--- config.mk ---
export PLATFORM = ihp-sg13g2
export DESIGN_NAME = apb_top
export DESIGN_NICKNAME = d
export VERILOG_FILES = /design/src/rtl/apb_pkg.sv /design/src/rtl/apb_mem.sv /design/src/rtl/apb_top.sv
export SDC_FILE = /design/constraint.sdc
export NUM_CORES = 2
export LEC_CHECK = 0
export BUFFER_PORTS_ARGS = -buffer_cell sg13g2_buf_1
export CAP_MARGIN = 20
export CORE_MARGIN = 35
export CORE_UTILIZATION = 45
export CTS_BUF_LIST = sg13g2_buf_4
export DETAILED_ROUTE_END_ITERATION = 10
export GPL_TIMING_DRIVEN = 0
export PLACE_DENSITY_LB_ADDON = 0.2
export RECOVER_POWER = 50
export SETUP_SLACK_MARGIN = 0.15
export SLEW_MARGIN = 10
export SYNTH_ARGS = -nofsm -noshare
export SYNTH_HDL_FRONTEND = slang
export SYNTH_HIERARCHICAL = 1
export SYNTH_SLANG_ARGS = --single-unit
--- constraint.sdc ---
create_clock -name PCLK -period 5.7 [get_ports PCLK]
set_clock_uncertainty 0.1 [all_clocks]
set_input_delay 1.14 -clock PCLK [delete_from_list [all_inputs] [get_ports PCLK]]
set_output_delay 1.14 -clock PCLK [all_outputs]
set_load 0.02 [all_outputs]
--- src/rtl/apb_pkg.sv ---
// Shared types and default geometry for the APB slave endpoint.
package apb_pkg;

  localparam int unsigned ADDR_W_DEF    = 8;
  localparam int unsigned DATA_W_DEF    = 32;
  localparam int unsigned MEM_DEPTH_DEF = 64;

  typedef enum logic [1:0] {
    IDLE   = 2'd0,
    SETUP  = 2'd1,
    ACCESS = 2'd2
  } state_t;

endpackage

--- src/rtl/apb_mem.sv ---
// Word register array with one write port, one combinational read port
// and synchronous clear.
module apb_mem #(
  parameter int unsigned DATA_WIDTH = 32,
  parameter int unsigned MEM_DEPTH  = 64,
  parameter int unsigned IDX_W      = $clog2(MEM_DEPTH)
) (
  input  logic                  clk,
  input  logic                  rst,
  input  logic                  we,
  input  logic [IDX_W-1:0]      waddr,
  input  logic [DATA_WIDTH-1:0] wdata,
  input  logic [IDX_W-1:0]      raddr,
  output logic [DATA_WIDTH-1:0] rdata
);

  logic [DATA_WIDTH-1:0] mem_q [MEM_DEPTH];
  logic [DATA_WIDTH-1:0] mem_d [MEM_DEPTH];

  always_comb begin
    mem_d = mem_q;
    if (we) begin
      mem_d[waddr] = wdata;
    end
  end

  always_ff @(posedge clk) begin
    if (rst) begin
      mem_q <= '{default: '0};
    end else begin
      mem_q <= mem_d;
    end
  end

  assign rdata = mem_q[raddr];

endmodule

--- src/rtl/apb_top.sv ---
// APB slave endpoint: setup/access handshake in front of apb_mem, with
// one fixed wait state and protocol/address error reporting.
module apb_top
  import apb_pkg::*;
#(
  parameter int unsigned ADDR_WIDTH = ADDR_W_DEF,
  parameter int unsigned DATA_WIDTH = DATA_W_DEF,
  parameter int unsigned MEM_DEPTH  = MEM_DEPTH_DEF
) (
  input  logic                  PCLK,
  input  logic                  PRESETn,
  input  logic                  PWRITE,
  input  logic                  PSELx,
  input  logic                  PENABLE,
  input  logic [ADDR_WIDTH-1:0] PADDR,
  input  logic [DATA_WIDTH-1:0] PWDATA,
  output logic [DATA_WIDTH-1:0] m_rdata,
  output logic                  m_ready,
  output logic                  m_error
);

  localparam int unsigned IDX_W = $clog2(MEM_DEPTH);
  localparam logic [ADDR_WIDTH:0] DEPTH_LIM = (ADDR_WIDTH + 1)'(MEM_DEPTH);

  state_t                state_q, state_d;
  logic [ADDR_WIDTH-1:0] addr_q, addr_d;
  logic                  write_q, write_d;
  logic [DATA_WIDTH-1:0] wdata_q, wdata_d;
  logic [DATA_WIDTH-1:0] rdata_q, rdata_d;
  logic                  ready_q, ready_d;
  logic                  error_q, error_d;

  logic                  mem_we;
  logic [DATA_WIDTH-1:0] mem_rdata;
  logic                  in_range;

  assign in_range = ({1'b0, addr_q} < DEPTH_LIM);

  apb_mem #(
    .DATA_WIDTH(DATA_WIDTH),
    .MEM_DEPTH (MEM_DEPTH),
    .IDX_W     (IDX_W)
  ) u_mem (
    .clk  (PCLK),
    .rst  (PRESETn),
    .we   (mem_we),
    .waddr(addr_q[IDX_W-1:0]),
    .wdata(wdata_q),
    .raddr(addr_q[IDX_W-1:0]),
    .rdata(mem_rdata)
  );

  // Next-state, latch and response logic; responses only ever leave via flops.
  always_comb begin
    state_d = state_q;
    addr_d  = addr_q;
    write_d = write_q;
    wdata_d = wdata_q;
    rdata_d = rdata_q;
    ready_d = 1'b0;
    error_d = 1'b0;
    mem_we  = 1'b0;

    unique case (state_q)
      IDLE: begin
        if (PSELx && !PENABLE) begin
          state_d = SETUP;
          addr_d  = PADDR;
          write_d = PWRITE;
          wdata_d = PWDATA;
        end else if (PSELx && PENABLE) begin
          state_d = ACCESS;
          ready_d = 1'b1;
          error_d = 1'b1;
        end
      end
      SETUP: begin
        if (!PSELx) begin
          state_d = IDLE;
        end else if (!PENABLE) begin
          addr_d  = PADDR;
          write_d = PWRITE;
          wdata_d = PWDATA;
        end else begin
          state_d = ACCESS;
          ready_d = 1'b1;
          if (!in_range) begin
            error_d = 1'b1;
            if (!write_q) begin
              rdata_d = '0;
            end
          end else if (write_q) begin
            mem_we = 1'b1;
          end else begin
            rdata_d = mem_rdata;
          end
        end
      end
      ACCESS: begin
        state_d = IDLE;
      end
      default: begin
        state_d = IDLE;
      end
    endcase
  end

  always_ff @(posedge PCLK) begin
    if (PRESETn) begin
      state_q <= IDLE;
      addr_q  <= '0;
      write_q <= 1'b0;
      wdata_q <= '0;
      rdata_q <= '0;
      ready_q <= 1'b0;
      error_q <= 1'b0;
    end else begin
      state_q <= state_d;
      addr_q  <= addr_d;
      write_q <= write_d;
      wdata_q <= wdata_d;
      rdata_q <= rdata_d;
      ready_q <= ready_d;
      error_q <= error_d;
    end
  end

  assign m_rdata = rdata_q;
  assign m_ready = ready_q;
  assign m_error = error_q;

endmodule

==> flow_summary_export.csv <==
group,metric,value,unit
run_status,status,"finished, violations left",
run_status,violations,"max-fanout violations",
timing,slew_viol_final,0,
placement,dp_hpwl,712,mm
clocking,postCtsSetupRepairBufs,0,
logic_synthesis,syn-instance-count,11100,
worst_setup_path,crit_path_cell_trace,"buf_1, nand3b_1, nor3_1, dlygate4sd3_1, nor2b_1, buf_1, nand3_1, buf_1, buf_1, buf_1, or2_1, buf_1, dlygate4sd3_1, buf_1, nand2_2, a21oi_2",
detailed_routing,drt_iter0_markers,13000,
timing,fmax,182,MHz
worst_setup_path,start_kind,"input port",
timing,drv_fanout,5,
cells_and_area,fillCellCount,25900,
cells_and_area,mostFrequentLayoutCells,"nand2_1 (3927), dfrbpq_1 (2125), tiehi (2125), a21oi_1 (1876), buf_1 (1630)",
detailed_routing,via_count,105000,
worst_setup_path,critical_path_buf_inv_count,9,
cells_and_area,stdcell_count,15100,
cells_and_area,area.growth.synth_to_final,13.0,%
grt,grt_pass1_vias,95700,
logic_synthesis,yosysWarningCount,4,
timing,finalSetupViolCount,0,
timing,fin_crit,5.50,ns
timing,post-route-period-util,0.965,
die,fp-row-count,178,
grt,antenna_found_initial,28,
clocking,postCtsHoldBufs,0,
run,cap_violations,0,
timing,finalSetupTns,0,ns
detailed_routing,post_drt_wl_per_cell,57.4,µm
hold_path,min_path_type,"flop to flop",
detailed_routing,wl_metal3,372,mm
logic_synthesis,synth.distinct_cells,38,
pwr,power_density,127,nW/µm²
logic_synthesis,netlist.area_leader.share,0.502,
detailed_routing,drtAntennaViolNets,0,
grt,gr-total-overflow,0,
placement,dp_cells,14400,
die,num_tap_cells,0,
pwr,power.leakage,14900,nW
pwr,peakVddDrop,5610,µV
worst_setup_path,cp_num_cells,16,
detailed_routing,dr_wl_metal4,136,mm
clocking,cts_sinks,2125,
grt,grt_max_degree,17,
placement,place.port_buffers,76,
worst_setup_path,cpPeakStageDelay,0.81,ns
timing,rsz0062_at_grt,"false",
die,io_pins,79,
clocking,cts-buffers-inserted,471,
cells_and_area,regArea,104000,µm²
logic_synthesis,synth_area,207000,µm²
cells_and_area,multi_input_area,80200,µm²
grt,grt_usage,0.190,
detailed_routing,drc_errors,0,
grt,grt_pass1_wl,1100,mm
detailed_routing,drt-pass1-iter-count,6,
die,die_area,561000,µm²
logic_synthesis,synth_area_leader_cell,"dfrbpq_1",
timing,hold_violations,0,
clocking,clk_latency,0.85,ns
worst_setup_path,crit_path_max_fanout,8,
worst_setup_path,regToRegSetupSlack,0.32,ns
cells_and_area,drive_gt1_frac,0.122,
worst_setup_path,cp.arrival,6.10,ns
clocking,ctsResizeCount,0,
die,die_x,749,µm
detailed_routing,routed_via_density,6.98,
placement,gp_congestion,0.601,
logic_synthesis,synth.avg_cell_area,18.7,µm²
logic_synthesis,ys_seq_area_frac,0.502,
timing,slew_headroom,0.572,
clocking,cts-root-buf,"buf_4",
worst_setup_path,critical-path-top-delay-family,"buffers and inverters",
detailed_routing,dr.max_layer_used,"Metal5",
logic_synthesis,yosys-top-cells-area,"dfrbpq_1 (50%), nand2_1 (13%), mux4_1 (9.5%), a21oi_1 (8.2%), buf_8 (4.9%)",
worst_setup_path,rr_worst_depth,15,
die,core,457000,µm²
detailed_routing,wirelength,866,mm
hold_path,worstHoldPathCells,2,
cells_and_area,nNetsFinal,14900,
logic_synthesis,synth-seq-cells,2125,
clocking,cts_tree,"built",
cells_and_area,final_common_cell,"nand2_1",
worst_setup_path,required,6.30,ns
logic_synthesis,synth_flop_cell,"dfrbpq_1",
clocking,cts_buffer_depth,4,
clocking,htree_levels,6,
die,die_height,749,µm
worst_setup_path,crit_path_end_kind,"flop",
timing,tightest_slew,1.07,ns
clocking,clk_pin_slew,0.04,ns
die,start_util,0.454,
worst_setup_path,slowest_stage,"nand3b_1",
detailed_routing,wl_metal2,330,mm
worst_setup_path,cp_common_cell,"buf_1",
worst_setup_path,path_class,"input port to flop",
## where the power goes
part,switching (mW),internal (mW)
sequential,0.0103,20.1
clock,4.21,3.30
combinational,1.55,0.680
## sequential cells by signal (all words and copies together), names as in the netlist
register and cells:
addr_q 8, m_error 1, m_rdata 32, m_ready 1
state_q 2, u_mem/mem_q 2048, wdata_q 32, write_q 1
## final cells by class
class                      instances  share of cell area
antenna                           19            0.000441
buffer                          1295              0.0736
clock buffer                     489              0.0303
clock inverter                   228             0.00596
inverter                          13            0.000341
multi-input combinational       7669               0.342
sequential                      2125               0.444
tie                             2125              0.0658
timing repair buffer            1130              0.0374
## path summary, 6_finish.rpt
kind	from	to
worst max register to register	addr_q[0]	m_rdata[7]
worst min register to register	u_mem/mem_q[903]	u_mem/mem_q[903]
worst max-delay path	PENABLE	u_mem/mem_q[1841]
worst min-delay path	u_mem/mem_q[903]	u_mem/mem_q[903]
## synthesized netlist by cell type, types with 2 or more instances
cell type	number
a221oi_1	7
nand2b_1	55
nor2_2	71
inv_1	10
a21oi_1	1875
o21ai_1	137
tiehi	2
nor4_1	8
nor2b_2	6
or2_1	58
nand3b_1	7
a21oi_2	254
dfrbpq_1	2125
nor2_1	101
nand2_1	3857
nor3_2	3
buf_1	296
buf_2	119
and2_1	43
nand3_1	78
a21o_1	2
buf_4	365
nand2_2	306
a22oi_1	115
mux2_1	69
or3_1	6
buf_16	88
nor2b_1	45
mux4_1	518
nor3_1	15
or4_1	20
nand2b_2	3
nand4_1	8
buf_8	427
inv_2	2
## through the flow
stage	area [µm²]	hold WS (ns)	utilization	power [mW]	setup slack (ns)
global route	234000	0.185	0.513	30.2	0.313
global placement	223000	0.185	0.489	22.2	1.67
finish	234000	0.201	0.513	29.9	0.197
detailed placement	232000	0.189	0.507	22.5	0.574
floorplan	223000	0.175	-	21.4	3.02
CTS	240000	0.201	0.526	29.5	0.554
## cell families after synthesis
kind of cell	synth area share
AOI/OAI and AO/OA	0.112
DFF	0.502
other	0.0000700
and+or+nand+nor	0.175
buffers and inverters	0.109
muxes	0.101
## tightest hold or removal path: cells and delay by family, from the launching register on
kind / cells / cell delay [ns]
flip-flops: 1 / 0.18
AO/OA/AOI/OAI: 1 / 0.05
AND/OR/NAND/NOR: 1 / 0.03
## metal layers
metal,global-route usage,vias up
Metal2,0.386,50900
Metal4,0.0672,868
Metal1,-,45200
Metal3,0.299,8396
Metal5,0.0187,-
Note: power is estimated with default switching activity, not from simulation.
